Note: the PDK is modified. The flow below ran on ASAP7 with modified .lib files, in which the cells' delays, pin capacitances and power were randomly rescaled. The results are therefore not those of the original ASAP7. The other PDK files (.lef, .gds, wire RC) are unchanged.

--- config.mk ---
export PLATFORM = asap7
export DESIGN_NAME = demux_rr_distributor
export DESIGN_NICKNAME = d
export VERILOG_FILES = /design/src/rtl/demux_pkg.sv /design/src/rtl/rr_sel_counter.sv /design/src/rtl/demux_rr_distributor.sv
export SDC_FILE = /design/constraint.sdc
export NUM_CORES = 1
export LEC_CHECK = 0
export BUFFER_PORTS_ARGS = -buffer_cell BUFx2_ASAP7_75t_R
export CORE_ASPECT_RATIO = 1.25
export CORE_MARGIN = 1.2
export CORE_UTILIZATION = 51
export CORNER = TC
export CTS_BUF_LIST = BUFx8_ASAP7_75t_R
export DETAILED_ROUTE_END_ITERATION = 7
export PLACE_DENSITY = 0.79
export REMOVE_ABC_BUFFERS = 1
export SYNTH_ARGS = -nofsm -noshare
export SYNTH_HDL_FRONTEND = slang
export SYNTH_SLANG_ARGS = --single-unit
export TC_NLDM_LIB_FILES = /design/modified/asap7sc7p5t_AO_RVT_TT_nldm_211120.lib /design/modified/asap7sc7p5t_INVBUF_RVT_TT_nldm_220122.lib /design/modified/asap7sc7p5t_OA_RVT_TT_nldm_211120.lib /design/modified/asap7sc7p5t_SIMPLE_RVT_TT_nldm_211120.lib /design/modified/asap7sc7p5t_SEQ_RVT_TT_nldm_220123.lib
--- constraint.sdc ---
# times in ps, capacitances in fF
create_clock -name clk -period 200 [get_ports clk]
set_input_delay 40 -clock clk [delete_from_list [all_inputs] [get_ports clk]]
set_output_delay 40 -clock clk [all_outputs]
set_load 2 [all_outputs]
--- src/rtl/demux_pkg.sv ---
// Shared types and constants for the round-robin serial-to-parallel distributor.
package demux_pkg;

    // Width of the wrapping consumed-frame counter.
    localparam int FRAMES_W = 8;

    // Distributor FSM states; the encoding is visible on the debug state port.
    typedef enum logic [1:0] {
        IDLE = 2'd0,
        FILL = 2'd1,
        HOLD = 2'd2
    } dstate_t;

endpackage

--- src/rtl/rr_sel_counter.sv ---
// Modulo-N round-robin select counter with synchronous clear.
// wrap flags the increment that takes the count from N-1 back to 0.
module rr_sel_counter #(
    parameter int N     = 8,
    parameter int SEL_W = $clog2(N)
) (
    input  logic             clk,
    input  logic             rst_n,
    input  logic             clr,
    input  logic             inc,
    output logic [SEL_W-1:0] sel,
    output logic             wrap
);

    localparam logic [SEL_W-1:0] LAST = SEL_W'(N - 1);

    logic [SEL_W-1:0] sel_q;
    logic [SEL_W-1:0] sel_d;

    assign wrap = inc && (sel_q == LAST);
    assign sel  = sel_q;

    // Next count: clear wins, otherwise step and wrap at N-1 so values >= N never occur.
    always_comb begin
        sel_d = sel_q;
        if (clr) begin
            sel_d = '0;
        end else if (inc) begin
            sel_d = wrap ? '0 : sel_q + 1'b1;
        end
    end

    // Count register.
    always_ff @(posedge clk or negedge rst_n) begin
        if (!rst_n) begin
            sel_q <= '0;
        end else begin
            sel_q <= sel_d;
        end
    end

endmodule

--- src/rtl/demux_rr_distributor.sv ---
// Round-robin serial-to-parallel distributor.
// Handshakes: a beat moves when d_valid & d_ready on a rising edge; a frame moves
// when out_valid & out_ready on a rising edge. d_ready only depends on the FSM
// state and en; out_valid is registered. A producer seeing d_ready low must hold
// its beat, and the frame in y is frozen while out_valid waits for out_ready.
module demux_rr_distributor
    import demux_pkg::*;
#(
    parameter int N     = 8,
    parameter int SEL_W = $clog2(N)
) (
    input  logic                clk,
    input  logic                rst_n,
    input  logic                en,
    input  logic                d_in,
    input  logic                d_valid,
    output logic                d_ready,
    output logic [SEL_W-1:0]    sel,
    output logic [N-1:0]        y,
    output logic                out_valid,
    input  logic                out_ready,
    output logic [FRAMES_W-1:0] frames,
    output logic [1:0]          dbg_state
);

    dstate_t             state_q;
    logic [N-1:0]        y_q;
    logic                out_valid_q;
    logic [FRAMES_W-1:0] frames_q;

    logic         fill_st;
    logic         accept;
    logic         cnt_clr;
    logic         wrap;
    logic [N-1:0] y_upd;

    assign fill_st = (state_q == FILL);
    assign d_ready = fill_st & en;
    assign accept  = d_ready & d_valid;
    // Dropping en mid-fill discards the partial frame, so the select restarts at 0.
    assign cnt_clr = fill_st & ~en;

    rr_sel_counter #(
        .N     (N),
        .SEL_W (SEL_W)
    ) u_sel_cnt (
        .clk   (clk),
        .rst_n (rst_n),
        .clr   (cnt_clr),
        .inc   (accept),
        .sel   (sel),
        .wrap  (wrap)
    );

    // Frame register with the current beat written into the slot named by sel.
    always_comb begin
        y_upd = y_q;
        for (int k = 0; k < N; k++) begin
            if (sel == SEL_W'(k)) begin
                y_upd[k] = d_in;
            end
        end
    end

    // Distributor FSM: fill frame bits, hold the completed frame, count consumed frames.
    always_ff @(posedge clk or negedge rst_n) begin
        if (!rst_n) begin
            state_q     <= IDLE;
            y_q         <= '0;
            out_valid_q <= 1'b0;
            frames_q    <= '0;
        end else begin
            case (state_q)
                IDLE: begin
                    if (en) begin
                        state_q <= FILL;
                    end
                end
                FILL: begin
                    if (!en) begin
                        state_q <= IDLE;
                        y_q     <= '0;
                    end else if (d_valid) begin
                        y_q <= y_upd;
                        if (wrap) begin
                            state_q     <= HOLD;
                            out_valid_q <= 1'b1;
                        end
                    end
                end
                HOLD: begin
                    // en is ignored here so a finished frame is always delivered.
                    if (out_ready) begin
                        frames_q    <= frames_q + 1'b1;
                        y_q         <= '0;
                        out_valid_q <= 1'b0;
                        state_q     <= en ? FILL : IDLE;
                    end
                end
                default: begin
                    state_q <= IDLE;
                end
            endcase
        end
    end

    assign y         = y_q;
    assign out_valid = out_valid_q;
    assign frames    = frames_q;
    assign dbg_state = state_q;

endmodule
--- asap7_excerpts/config.mk ---
# Excerpt of asap7/config.mk
# The design's config.mk overrides what is set with ?=.
export DONT_USE_CELLS          = *x1p*_ASAP7* *xp*_ASAP7*
export DONT_USE_CELLS          += SDF* ICG*
export PLACE_DENSITY ?= 0.60
export MIN_ROUTING_LAYER       ?= M2
export MIN_CLK_ROUTING_LAYER   ?= M4
export MAX_ROUTING_LAYER       ?= M7
--- asap7_excerpts/tech.lef ---
# Excerpt of asap7/lef/asap7_tech_1x_201209.lef
LAYER M2
  TYPE ROUTING ;
  DIRECTION HORIZONTAL ;
  WIDTH 0.018 ;
  PITCH 0.045 0.036 ;
END M2
LAYER M3
  TYPE ROUTING ;
  DIRECTION VERTICAL ;
  PITCH 0.036 ;
  WIDTH 0.018 ;
END M3
LAYER M4
  TYPE ROUTING ;
  DIRECTION HORIZONTAL ;
  PITCH 0.048 ;
  WIDTH 0.024 ;
END M4
LAYER M5
  TYPE ROUTING ;
  DIRECTION VERTICAL ;
  PITCH 0.048 ;
  WIDTH 0.024 ;
END M5
LAYER M6
  TYPE ROUTING ;
  DIRECTION HORIZONTAL ;
  PITCH 0.064 ;
  WIDTH 0.032 ;
END M6
LAYER M7
  TYPE ROUTING ;
  DIRECTION VERTICAL ;
  PITCH 0.064 ;
  WIDTH 0.032 ;
  TYPE ROUTING ;
  DIRECTION VERTICAL ;
END M7
# Excerpt of asap7/lef/asap7sc7p5t_28_R_1x_220121a.lef
SITE asap7sc7p5t
  CLASS CORE ;
  SIZE 0.054 BY 0.270 ;
END asap7sc7p5t
--- asap7_excerpts/setRC.tcl ---
# Excerpt of asap7/setRC.tcl
# Resistance in kohm and capacitance in fF, per um of wire. Final timing uses extracted values instead.
set_layer_rc -layer M2 -resistance 4.62311E-02 -capacitance 1.84542E-01
set_layer_rc -layer M3 -resistance 3.63251E-02 -capacitance 1.53955E-01
set_layer_rc -layer M4 -resistance 2.03083E-02 -capacitance 1.89434E-01
set_layer_rc -layer M5 -resistance 1.93005E-02 -capacitance 1.71593E-01
set_layer_rc -layer M6 -resistance 1.18619E-02 -capacitance 1.76146E-01
set_layer_rc -layer M7 -resistance 1.25311E-02 -capacitance 1.47030E-01
set_wire_rc -signal -resistance 3.23151E-02 -capacitance 1.73323E-01
set_wire_rc -clock -resistance 5.13971E-02 -capacitance 1.44549E-01
--- asap7_excerpts/modified/cells.lib ---
/* Modified .lib (not the original ASAP7 values) */
/* Excerpt of the modified library that the flow read. Cells: for some kinds of gate, the type with
   the most instances after synthesis of the first run. It also covers part of the worst setup path
   after synthesis of the first run. Some of that path's arcs have their delay table, with only the
   index points near the path's slews and loads. Where several tables fit an arc's edges, the
   slowest sets its delay; tables that set no delay on this path are left out. The other tables are
   samples, cut to their first index points. Units and nominal conditions, the same in each file,
   are given once. Everything else is left out. */
/* /design/modified/asap7sc7p5t_AO_RVT_TT_nldm_211120.lib (modified) */
library (asap7sc7p5t_AO_RVT_TT_nldm_211120) {
  delay_model : table_lookup;
  capacitive_load_unit (1,ff);
  leakage_power_unit : "1pW";
  time_unit : "1ps";
  voltage_unit : "1V";
  nom_voltage : 0.7;
  lu_table_template (delay_template_7x7_x1) {
    variable_1 : input_net_transition;
    variable_2 : total_output_net_capacitance;
  }
  power_lut_template (power_template_7x7_x1) {
    variable_1 : input_transition_time;
    variable_2 : total_output_net_capacitance;
  }
  cell (AO21x1_ASAP7_75t_R) {
    area : 0.08748;
    leakage_power () {
      value : 93.4264;
    }
    pin (Y) {
      direction : output;
      function : "(A1 * A2) + (B)";
      max_capacitance : 46.08;
      timing () {
        related_pin : "A1";
        timing_sense : positive_unate;
        timing_type : combinational;
        cell_rise (delay_template_7x7_x1) {
          index_1 ("5, 10, 20");
          index_2 ("0.72, 1.44, 2.88");
          values ( \
            "16.4919, 19.7289, 25.6107", \
            "17.5878, 20.8231, 26.6996", \
            "19.6007, 22.8395, 28.7279" \
          );
        }
      }
      internal_power () {
        related_pin : "B";
        when : "(!A1 * !A2)";
        rise_power (power_template_7x7_x1) {
          index_1 ("5, 10, 20");
          index_2 ("0.72, 1.44, 2.88");
          values ( \
            "0.0566003, 0.0588706, 0.0607292", \
            "0.0542707, 0.0564127, 0.0583397", \
            "0.0519882, 0.0537934, 0.0562251" \
          );
        }
      }
    }
    pin (A1) {
      direction : input;
      capacitance : 0.628308;
    }
    pin (A2) {
      direction : input;
      capacitance : 0.644123;
    }
    pin (B) {
      direction : input;
      capacitance : 0.644933;
    }
  }
}
/* /design/modified/asap7sc7p5t_INVBUF_RVT_TT_nldm_220122.lib (modified) */
library (asap7sc7p5t_INVBUF_RVT_TT_nldm_211120) {
  lu_table_template (delay_template_7x7_x1) {
    variable_1 : input_net_transition;
    variable_2 : total_output_net_capacitance;
  }
  power_lut_template (power_template_7x7_x1) {
    variable_1 : input_transition_time;
    variable_2 : total_output_net_capacitance;
  }
  cell (BUFx2_ASAP7_75t_R) {
    area : 0.0729;
    leakage_power () {
      value : 99.591;
    }
    pin (Y) {
      direction : output;
      function : "A";
      max_capacitance : 92.16;
      timing () {
        related_pin : "A";
        timing_sense : positive_unate;
        timing_type : combinational;
        cell_rise (delay_template_7x7_x1) {
          index_1 ("5, 10");
          index_2 ("1.44, 2.88, 5.76");
          values ( \
            "10.1121, 12.0919, 15.6595", \
            "11.1735, 13.1117, 16.7447" \
          );
        }
      }
    }
    pin (A) {
      direction : input;
      capacitance : 0.550307;
    }
  }
  cell (INVx1_ASAP7_75t_R) {
    area : 0.04374;
    leakage_power () {
      value : 30.6953;
    }
    pin (Y) {
      direction : output;
      function : "!A";
      max_capacitance : 46.08;
      timing () {
        related_pin : "A";
        timing_sense : negative_unate;
        timing_type : combinational;
        cell_rise (delay_template_7x7_x1) {
          index_1 ("5, 10, 20");
          index_2 ("0.72, 1.44, 2.88");
          values ( \
            "4.07522, 5.80634, 9.18954", \
            "5.13262, 6.85338, 10.2146", \
            "6.83999, 9.00847, 12.4871" \
          );
        }
      }
      internal_power () {
        related_pin : "A";
        rise_power (power_template_7x7_x1) {
          index_1 ("5, 10");
          index_2 ("0.72, 1.44, 2.88");
          values ( \
            "0.0632195, 0.0648736, 0.0659911", \
            "0.0604432, 0.0620038, 0.0624816" \
          );
        }
      }
    }
    pin (A) {
      direction : input;
      capacitance : 0.539337;
    }
  }
}
/* /design/modified/asap7sc7p5t_OA_RVT_TT_nldm_211120.lib (modified) */
library (asap7sc7p5t_OA_RVT_TT_nldm_211120) {
  lu_table_template (delay_template_7x7_x1) {
    variable_1 : input_net_transition;
    variable_2 : total_output_net_capacitance;
  }
  cell (OA21x2_ASAP7_75t_R) {
    area : 0.10206;
    leakage_power () {
      value : 144.036;
    }
    pin (Y) {
      direction : output;
      function : "(A1 * B) + (A2 * B)";
      max_capacitance : 92.16;
      timing () {
        related_pin : "A1";
        timing_sense : positive_unate;
        timing_type : combinational;
        cell_rise (delay_template_7x7_x1) {
          index_1 ("5, 10, 20");
          index_2 ("1.44, 2.88, 5.76");
          values ( \
            "20.8246, 24.4656, 30.7851", \
            "22.3261, 25.9646, 32.2764", \
            "25.5943, 29.1776, 35.5004" \
          );
        }
      }
    }
    pin (A1) {
      direction : input;
      capacitance : 0.610152;
    }
    pin (A2) {
      direction : input;
      capacitance : 0.64338;
    }
    pin (B) {
      direction : input;
      capacitance : 0.629919;
    }
  }
}
/* /design/modified/asap7sc7p5t_SIMPLE_RVT_TT_nldm_211120.lib (modified) */
library (asap7sc7p5t_SIMPLE_RVT_TT_nldm_211120) {
  lu_table_template (delay_template_7x7_x1) {
    variable_1 : input_net_transition;
    variable_2 : total_output_net_capacitance;
  }
  cell (AND4x1_ASAP7_75t_R) {
    area : 0.10206;
    leakage_power () {
      value : 59.8831;
    }
    pin (Y) {
      direction : output;
      function : "(A * B * C * D)";
      max_capacitance : 46.08;
      timing () {
        related_pin : "A";
        timing_sense : positive_unate;
        timing_type : combinational;
        cell_rise (delay_template_7x7_x1) {
          index_1 ("5, 10, 20");
          index_2 ("0.72, 1.44");
          values ( \
            "22.1896, 25.6652", \
            "23.1407, 26.646", \
            "25.3424, 28.8143" \
          );
        }
      }
    }
    pin (A) {
      direction : input;
      capacitance : 0.761114;
    }
    pin (B) {
      direction : input;
      capacitance : 0.707227;
    }
    pin (C) {
      direction : input;
      capacitance : 0.703109;
    }
    pin (D) {
      direction : input;
      capacitance : 0.726757;
    }
  }
  cell (NAND2x1_ASAP7_75t_R) {
    area : 0.08748;
    leakage_power () {
      value : 57.4784;
    }
    pin (Y) {
      direction : output;
      function : "(!A) + (!B)";
      max_capacitance : 46.08;
      timing () {
        related_pin : "A";
        timing_sense : negative_unate;
        timing_type : combinational;
        cell_rise (delay_template_7x7_x1) {
          index_1 ("5, 10");
          index_2 ("0.72, 1.44");
          values ( \
            "10.1696, 13.0745", \
            "11.8506, 14.8509" \
          );
        }
      }
    }
    pin (A) {
      direction : input;
      capacitance : 1.26743;
    }
    pin (B) {
      direction : input;
      capacitance : 1.26762;
    }
  }
  cell (NOR2x1_ASAP7_75t_R) {
    area : 0.08748;
    leakage_power () {
      value : 88.6278;
    }
    pin (Y) {
      direction : output;
      function : "(!A * !B)";
      max_capacitance : 46.08;
      timing () {
        related_pin : "A";
        timing_sense : negative_unate;
        timing_type : combinational;
        cell_rise (delay_template_7x7_x1) {
          index_1 ("5, 10, 20");
          index_2 ("0.72, 1.44");
          values ( \
            "5.31779, 6.92535", \
            "6.17932, 7.79957", \
            "7.54718, 9.3501" \
          );
        }
      }
    }
    pin (A) {
      direction : input;
      capacitance : 1.08147;
    }
    pin (B) {
      direction : input;
      capacitance : 1.09855;
    }
  }
  cell (OR3x1_ASAP7_75t_R) {
    area : 0.08748;
    leakage_power () {
      value : 91.8714;
    }
    pin (Y) {
      direction : output;
      function : "(A) + (B) + (C)";
      max_capacitance : 46.08;
      timing () {
        related_pin : "C";
        timing_sense : positive_unate;
        timing_type : combinational;
        cell_fall (delay_template_7x7_x1) {
          index_1 ("20, 40");
          index_2 ("0.72, 1.44");
          values ( \
            "31.1625, 34.7543", \
            "34.8504, 38.4776" \
          );
        }
      }
    }
    pin (A) {
      direction : input;
      capacitance : 0.609254;
    }
    pin (B) {
      direction : input;
      capacitance : 0.569654;
    }
    pin (C) {
      direction : input;
      capacitance : 0.569948;
    }
  }
  cell (OR4x1_ASAP7_75t_R) {
    area : 0.10206;
    pin (Y) {
      direction : output;
      function : "(A) + (B) + (C) + (D)";
      max_capacitance : 46.08;
      timing () {
        related_pin : "D";
        timing_sense : positive_unate;
        timing_type : combinational;
        cell_fall (delay_template_7x7_x1) {
          index_1 ("5, 10, 20");
          index_2 ("2.88, 5.76");
          values ( \
            "47.3437, 58.3922", \
            "48.3407, 59.393", \
            "50.2253, 61.2706" \
          );
        }
      }
    }
    pin (A) {
      direction : input;
      capacitance : 0.61406;
    }
    pin (B) {
      direction : input;
      capacitance : 0.568411;
    }
    pin (C) {
      direction : input;
      capacitance : 0.56421;
    }
    pin (D) {
      direction : input;
      capacitance : 0.584249;
    }
  }
  cell (OR5x1_ASAP7_75t_R) {
    area : 0.11664;
    pin (Y) {
      direction : output;
      function : "(A) + (B) + (C) + (D) + (E)";
      max_capacitance : 46.08;
      timing () {
        related_pin : "E";
        timing_sense : positive_unate;
        timing_type : combinational;
        cell_fall (delay_template_7x7_x1) {
          index_1 ("10, 20, 40");
          index_2 ("1.44, 2.88");
          values ( \
            "51.051, 58.3369", \
            "52.9409, 60.2208", \
            "56.1852, 63.4548" \
          );
        }
      }
    }
    pin (A) {
      direction : input;
      capacitance : 0.532161;
    }
    pin (B) {
      direction : input;
      capacitance : 0.483757;
    }
    pin (C) {
      direction : input;
      capacitance : 0.482046;
    }
    pin (D) {
      direction : input;
      capacitance : 0.482695;
    }
    pin (E) {
      direction : input;
      capacitance : 0.521122;
    }
  }
  cell (TIEHIx1_ASAP7_75t_R) {
    area : 0.04374;
    leakage_power () {
      value : 0.964516;
    }
    pin (H) {
      direction : output;
      function : "1";
    }
  }
  cell (XNOR2x1_ASAP7_75t_R) {
    area : 0.17496;
    pin (Y) {
      direction : output;
      function : "(A * B) + (!A * !B)";
      max_capacitance : 46.08;
      timing () {
        related_pin : "B";
        timing_sense : negative_unate;
        timing_type : combinational;
        when : "!A";
        cell_rise (delay_template_7x7_x1) {
          index_1 ("20, 40");
          index_2 ("0.72, 1.44");
          values ( \
            "9.78124, 11.9691", \
            "12.2819, 14.8805" \
          );
        }
      }
    }
    pin (A) {
      direction : input;
      capacitance : 1.51956;
    }
    pin (B) {
      direction : input;
      capacitance : 1.51635;
    }
  }
  cell (XNOR2x2_ASAP7_75t_R) {
    area : 0.16038;
    leakage_power () {
      value : 151.384;
    }
    pin (Y) {
      direction : output;
      function : "(A * B) + (!A * !B)";
      max_capacitance : 92.16;
    }
    pin (A) {
      direction : input;
      capacitance : 0.972655;
    }
    pin (B) {
      direction : input;
      capacitance : 0.940348;
    }
  }
}
/* /design/modified/asap7sc7p5t_SEQ_RVT_TT_nldm_220123.lib (modified) */
library (asap7sc7p5t_SEQ_RVT_TT_nldm_220123) {
  lu_table_template (delay_template_7x7) {
    variable_1 : input_net_transition;
    variable_2 : total_output_net_capacitance;
  }
  power_lut_template (passive_power_template_7x1) {
    variable_1 : input_transition_time;
  }
  cell (DFFASRHQNx1_ASAP7_75t_R) {
    area : 0.37908;
    leakage_power () {
      value : 190.446;
    }
    pin (QN) {
      direction : output;
      function : "IQN";
      max_capacitance : 46.08;
      timing () {
        related_pin : "CLK";
        timing_sense : non_unate;
        timing_type : rising_edge;
        cell_fall (delay_template_7x7) {
          index_1 ("5, 10, 20");
          index_2 ("0.72, 1.44, 2.88");
          values ( \
            "42.8994, 47.6691, 55.1172", \
            "44.3028, 49.0835, 56.5352", \
            "47.0559, 51.8379, 59.2911" \
          );
        }
      }
    }
    pin (CLK) {
      direction : input;
      capacitance : 0.439754;
      internal_power () {
        when : "(!D * !RESETN * !SETN * !QN)";
        rise_power (passive_power_template_7x1) {
          index_1 ("5, 10");
          values ( \
            "0.237642, 0.235056" \
          );
        }
      }
    }
    pin (D) {
      direction : input;
      capacitance : 0.533595;
    }
    pin (RESETN) {
      direction : input;
      capacitance : 0.7028;
    }
    pin (SETN) {
      direction : input;
      capacitance : 1.02548;
    }
    ff (IQN,IQNN) {
      clear : "!SETN";
      clocked_on : "CLK";
      next_state : "!D";
      preset : "!RESETN";
    }
  }
}
The following results are with the modified .lib, not the original.
# The excerpt's cells in the synthesized netlist of the first run

Instances and area:

| cell type                    | count | area (µm²) |
|---|---|---|
| INVx1                        | 24    | 1.050 |
| DFFASRHQNx1                  | 22    | 8.340 |
| AO21x1                       | 15    | 1.312 |
| OR3x1                        | 10    | 0.875 |
| BUFx2                        | 9     | 0.656 |
| XNOR2x2                      | 6     | 0.962 |
| OA21x2                       | 5     | 0.510 |
| NAND2x1                      | 5     | 0.437 |
| AND4x1                       | 4     | 0.408 |
| NOR2x1                       | 3     | 0.262 |
| OR4x1                        | 2     | 0.204 |
| XNOR2x1                      | 1     | 0.175 |
| OR5x1                        | 1     | 0.117 |
| TIEHIx1                      | 1     | 0.044 |
| types not in the excerpt (5) | 20    | 3.178 |
| total                        | 128   | 18.531 |

# Cell delays on the worst setup path before layout of the first run

Ideal clock, no wire load.

Path kind: reg2reg
Launch clock arrival: 0.0 ps

Arcs:

| cell type   | pins    | edge in and out | slew at the input (ps) | fanout | load (fF) | arc delay (ps) | arrival at the output (ps) |
|---|---|---|---|---|---|---|---|
| DFFASRHQNx1 | CLK->QN | rise->fall      | 0.0                    | 3      | 2.08      | 49.6           | 49.6 |
| OR3x1       | C->Y    | fall->fall      | 26.6                   | 1      | 0.58      | 31.7           | 81.3 |
| OR4x1       | D->Y    | fall->fall      | 11.2                   | 5      | 3.61      | 51.4           | 132.6 |
| OR5x1       | E->Y    | fall->fall      | 33.4                   | 1      | 1.52      | 55.5           | 188.1 |
| XNOR2x1     | B->Y    | fall->rise      | 22.3                   | 1      | 0.53      | 9.5            | 197.6 |

Arrival: 197.6 ps
Required time: 184.0 ps
Path slack: -13.6 ps

The following results are with the modified .lib, not the original.
==> impl_metrics.toml, run 1 <==
[placed_design]
placed_area_sq_um = 23.26
globalplace.congestion = 0.4884
place_ws_ps = -10.62
io_buffers = 28
dpl.cell_count = 227
dp_hpwl_um = 254.9

[route]
postRouteAntennaNets = 0
vias = 1349
wire_per_inst_um = 1.487
drc_errors = 0
drt-total-wl_um = 345
drtPass1Iterations = 3
viasPerCell = 5.815
drt_iter0_markers = 40

[worst_setup_path]
arrival_ps = 212
critPathSlowestCell = "DFFASRHQNx1"
setup.worst_path.end_class = "flip-flop"
start_kind = "flip-flop"
crit_family = "simple AND/OR/NAND/NOR gates"
cpMostUsedCell = "OR4x1"
worst-path-buf-inv = 0
crit_chain = "OR3x1 > OR4x1 > OR4x1 > XNOR2x2"
critical_path.max_stage_delay_ps = 48
cp.required_ps = 212
worst-path-max-fanout = 4
setup.worst_path.class = "reg2reg"

[floorplanning]
num_rows = 24
die-area_sq_um = 71.20
initial_core_util = 0.5349
die-height_um = 9.139
ioPinCount = 29
die_w_um = 7.791
core-area_sq_um = 34.64

[timing]
max_freq_ghz = 4.997
min_period_ps = 200.1
relSlewSlack = 0.8135
hold_ws_ps = 16.70
maxSlewViolCount = 0
fin_ws_ps = -0.1345
skew_ps = 1.406
hold_viol_final = 0
tightest_slew_ps = 59.68
final-setup-viol-count = 1
rsz0062_at_grt = "true"
min_period_over_period = 1.001

[yosys]
yosys_register_bits = 22
syn_area_sq_um = 18.53
synth_common_cells = "INVx1, DFFASRHQNx1, AO21x1, OR3x1, BUFx2"
async_flop_share = 1.000
postSynthAreaPerCell_sq_um = 0.1448
synth_ff_type = "DFFASRHQNx1"
synth_seq_area_share = 0.4500
ys_types = 19
ys_top_cells_by_area = "DFFASRHQNx1, AOI221x1, AO21x1"
synth_most_common_cell = "INVx1"
yosysTopAreaCellShare = 0.4500
netlist_instances = 128
synth_top_cell_by_area = "DFFASRHQNx1"
synth_warnings = 1

[global_routing]
grt_overflow = 0
busiest_layer = "M3"
grtUsageTotal = 0.06055
grt_max_degree = 23
grt_pass1_wl_um = 575
m3_usage = 0.1299
grt_pass1_vias = 1309
use_m4 = 0.02249
grt_use_m2 = 0.1246

[clock_network]
clk_latency_ps = 26
clk_pin_slew_worst_paths_ps = 10
htree_levels = 1
clock_path_buffers = 2
cts_tree = "built"
clock_sinks = 22
cts_buffers = 3
root_buffer = "BUFx8"
holdBufCountCts = 0

[power]
power_density_nw_per_um2 = 9029
pwr-share-clk = 0.293
p_seq_frac = 0.455
comb_power_share = 0.251
power_mw = 0.2180
intPower_mw = 0.1377
p_leak_nw = 12.20
ir_worst_vdd_uv = 6267
switching_share = 0.3684
power.switching_mw = 0.08031

[layout]
antennaDiodeCount = 0
drive_gt1_frac = 0.3207
design_area_sq_um = 24.14
finalNetCount = 192
fin_cells = 232
area_delta_synth_final_pct = 30.29

[outcome]
status = "finished with violations"
violations = "setup timing"

[flow_run]
maxCapViolations = 0

[hold_path]
min_path_type = "in2async"
[power by group through the flow]
stage                     sequential, mW  clock, mW  combinational, mW
after floorplan                    0.101          0             0.0354
after global placement             0.100          0             0.0536
after detailed placement           0.101          0             0.0543
after CTS                         0.0993     0.0652             0.0546
after global routing              0.0998     0.0697             0.0591
final                             0.0992     0.0640             0.0548
[flip-flops by register name, indices dropped and copies added, names as in the netlist]
| signal | count |
|---|---|
| dbg_state | 2 |
| frames | 8 |
| out_valid | 1 |
| u_sel_cnt.sel | 3 |
| y | 8 |
[worst register-to-register path: stages, from the launching register on]
cell and delay [ps]:
DFFASRHQNx1 48, OR3x1 31, OR4x1 43, OR4x1 42, XNOR2x2 21
[worst paths after layout]
path	cells after the start	end	slack, ps	from
worst max register to register	4	frames[6]	-0.1	frames[2]
worst max-delay path	4	frames[6]	-0.1	frames[2]
worst min register to register	2	frames[7]	47	frames[7]
min in group clk	2	dbg_state[0]	35	en
max in group asynchronous	1	dbg_state[0]	168	rst_n
worst min-delay path	1	y[5]	17	rst_n
[layout by cell type, fill, tap and decap left out]
cell / instances
NOR2x1: 3
AND3x4: 1
AO21x1: 14
DFFASRHQNx1: 22
OR3x1: 10
BUFx2: 28
INVx1: 24
OA21x2: 5
NAND2x1: 5
AO21x2: 1
BUFx3: 11
AND3x1: 1
BUFx8: 3
XNOR2x1: 1
AOI221x1: 8
OR5x1: 1
OR4x1: 2
AND4x1: 4
XNOR2x2: 6
AO211x2: 1
AO22x1: 8
BUFx6f: 2
TIEHIx1: 22
AND2x2: 1
[per-layer routing]
layer  vias to the layer above  share of wire  routed length [um]
M1                         528              -                   -
M2                         753           0.37                 126
M3                          54           0.53                 182
M4                          14          0.078                  27
M5                           0          0.026                   9
M6                           0              0                   0
M7                           -              0                   0
[metrics by stage]
step,utilization,TNS [ps]
after floorplan,-,-377.3
after global placement,0.6713,-11.82
after detailed placement,0.6713,-17.85
after CTS,0.6890,0
after global routing,0.6970,-3.330
final,0.6970,-0.1345
[kinds of logic after synthesis]
| family | after synthesis | synth area share |
|---|---|---|
| AO/OA/AOI/OAI | 37 | 0.2557 |
| XOR/XNOR | 7 | 0.06137 |
| buffers and inverters | 33 | 0.09205 |
| flip-flops | 22 | 0.4500 |
| other | 1 | 0.002360 |
| AND/OR/NAND/NOR | 28 | 0.1385 |
[area by class of cell]
class	instances	area, sq um
sequential	22	8.340
clock buffer	3	0.5249
tie	22	0.9623
inverter	24	1.050
timing repair buffer	41	3.295
multi-input combinational	72	8.573
fill	184	10.50
tap	48	1.400
[repair_timing]
item,CTS,global route
setup endpoints to repair,4,5
gates cloned,0,0
setup buffers,1,1
pin swaps,2,0
gates resized for setup,0,5
(Power assumes the default switching activity.)
==> run 2: changes to the inputs <==
--- a/config.mk
+++ b/config.mk
@@ -6,13 +6,15 @@
 export NUM_CORES = 1
 export LEC_CHECK = 0
 export BUFFER_PORTS_ARGS = -buffer_cell BUFx2_ASAP7_75t_R
+export CELL_PAD_IN_SITES_DETAIL_PLACEMENT = 0
+export CELL_PAD_IN_SITES_GLOBAL_PLACEMENT = 1
 export CORE_ASPECT_RATIO = 1.25
 export CORE_MARGIN = 1.2
-export CORE_UTILIZATION = 51
+export CORE_UTILIZATION = 41
 export CORNER = TC
 export CTS_BUF_LIST = BUFx8_ASAP7_75t_R
 export DETAILED_ROUTE_END_ITERATION = 7
-export PLACE_DENSITY = 0.79
+export PLACE_DENSITY_LB_ADDON = 0.1
 export REMOVE_ABC_BUFFERS = 1
 export SYNTH_ARGS = -nofsm -noshare
 export SYNTH_HDL_FRONTEND = slang
The following results are with the modified .lib, not the original.
==> run 2 against run 1 <==
Effect of this change:
- the run still ends with setup timing unresolved
- routed wire length up 2.3%
- flip-flop and latch count unchanged
- sequential share of layout area down 0.49 points
- fmax down 0.66%
- hold slack better by 1.2 ps
- clock skew down 0.49 ps
- sequential power about the same
- combinational power down 0.7%
- final area up 1.4%
- largest power group unchanged
==> impl_metrics.toml, run 2 (same netlist as run 1, synthesis figures left out) <==
[outcome]
status = "finished with violations"
violations = "setup timing"

[worst_setup_path]
rrSetupSlack_ps = -1
worstReg2RegStart = "frames[0]"
start_kind = "flip-flop"
critical_path.max_stage_delay_ps = 49
crit_chain = "OR3x1 > OR4x1 > OR4x1 > XNOR2x2"
setup.worst_path.end_class = "flip-flop"
arrival_ps = 214
worstSetupStartpoint = "frames[0]"
setup.worst_path.end = "frames[6]"
cp.required_ps = 212
critPathSlowestCell = "DFFASRHQNx1"
worst-path-max-fanout = 3
timing.rr.end = "frames[6]"
cpMostUsedCell = "OR4x1"
r2r_cells = 4
setup.worst_path.class = "reg2reg"

[floorplanning]
initial_core_util = 0.4279
num_rows = 27
die_w_um = 8.413
ioPinCount = 29
die-height_um = 9.916
core-area_sq_um = 43.30
die-area_sq_um = 83.42

[global_routing]
grtUsageTotal = 0.05613
grt_pass1_wl_um = 600
grt_use_m2 = 0.1087
m3_usage = 0.1229
grt_max_degree = 23
grt_overflow = 0
grt_pass1_vias = 1369
busiest_layer = "M3"
use_m4 = 0.01929

[clock_network]
htree_levels = 1
root_buffer = "BUFx8"
clock_path_buffers = 2
cts_buffers = 3
clk_latency_ps = 26
clock_sinks = 22
clk_pin_slew_worst_paths_ps = 10
cts_tree = "built"

[timing]
maxSlewViolCount = 0
min_period_ps = 201.5
hold_viol_final = 0
rsz0062_at_grt = "true"
relSlewSlack = 0.8227
final-setup-viol-count = 1
min_period_over_period = 1.007
fin_ws_ps = -1.468
hold_ws_ps = 17.86
skew_ps = 0.9184
tightest_slew_ps = 56.74
max_freq_ghz = 4.964

[placed_design]
dp_hpwl_um = 269
io_buffers = 28
dpl.cell_count = 233
place_ws_ps = -7.564
globalplace.congestion = 0.4945

[layout]
antennaDiodeCount = 0
fin_cells = 241
area_delta_synth_final_pct = 32.18
final_cell_mix = "BUFx2, INVx1, DFFASRHQNx1, TIEHIx1, AO21x1"
finalNetCount = 194
drive_gt1_frac = 0.3262
layout_commonest_cell = "BUFx2"

[route]
postRouteAntennaNets = 0
drc_errors = 0
viasPerCell = 5.614
drt-total-wl_um = 353
vias = 1353
drt_iter0_markers = 21
wire_per_inst_um = 1.465
drtPass1Iterations = 3

[power]
power_density_nw_per_um2 = 9372
p_leak_nw = 12.46
ir_worst_vdd_uv = 2595

[hold_path]
min_path_type = "in2async"

[flow_run]
maxCapViolations = 0
run 2: cell count changes in the layout (fill, tap and decap cells not counted), sizes merged:
cell,previous run,this run
BUF,44,47
run 2: worst min-delay path by stage:
stage               start  cells after the start  slack [ps]      endpoint
floorplan           rst_n                      0          23  dbg_state[0]
global placement    rst_n                      1          46          y[5]
detailed placement  rst_n                      1          46          y[5]
CTS                 rst_n                      1          19          y[5]
global route        rst_n                      1          19          y[5]
finish              rst_n                      1          18          y[5]
run 2: area by class of cell:
cell class                 instances  area, sq um
tap                               54        1.575
sequential                        22        8.340
tie                               22       0.9623
inverter                          24        1.050
timing repair buffer              43        3.412
clock buffer                       4       0.6998
multi-input combinational         72        8.456
fill                             246        18.81
run 2: through the flow:
stage                     instance area, sq um    util  setup TNS, ps  total power, mW
after floorplan                          18.79       -         -377.3           0.1366
after global placement                   23.43  0.5411         -11.18           0.1549
after detailed placement                 23.43  0.5411         -18.46           0.1554
after CTS                                24.32  0.5616         -1.827           0.2329
after global routing                     24.49  0.5657         -18.59           0.2405
final                                    24.49  0.5657         -1.468           0.2296
run 2: repair_timing:
| action | CTS | global route |
|---|---|---|
| gates resized for setup | 1 | 0 |
| endpoints found under the setup margin | 4 | 4 |
| setup buffers | 2 | 2 |
| hold buffers | 0 | 0 |
| pin swaps | 5 | 3 |
run 2: worst max-delay path, delay by kind of cell, from the launching register on:
| family | cells | cell delay, ps |
|---|---|---|
| XOR/XNOR | 1 | 21 |
| flip-flops | 1 | 49 |
| AND/OR/NAND/NOR | 3 | 117 |
run 2: layer usage:
layer  vias to the layer above  wire (um)
M5                           0         14
M1                         532          -
M6                           0          0
M7                           -          0
M4                          20         24
M2                         752        126
M3                          49        187
run 2: report_power, final:
| part | switching (mW) | internal (mW) | leakage (nW) |
|---|---|---|---|
| clock network | 0.0405 | 0.0354 | 0.697 |
| logic | 0.0383 | 0.0161 | 9.33 |
| registers | 0.00465 | 0.0945 | 2.43 |
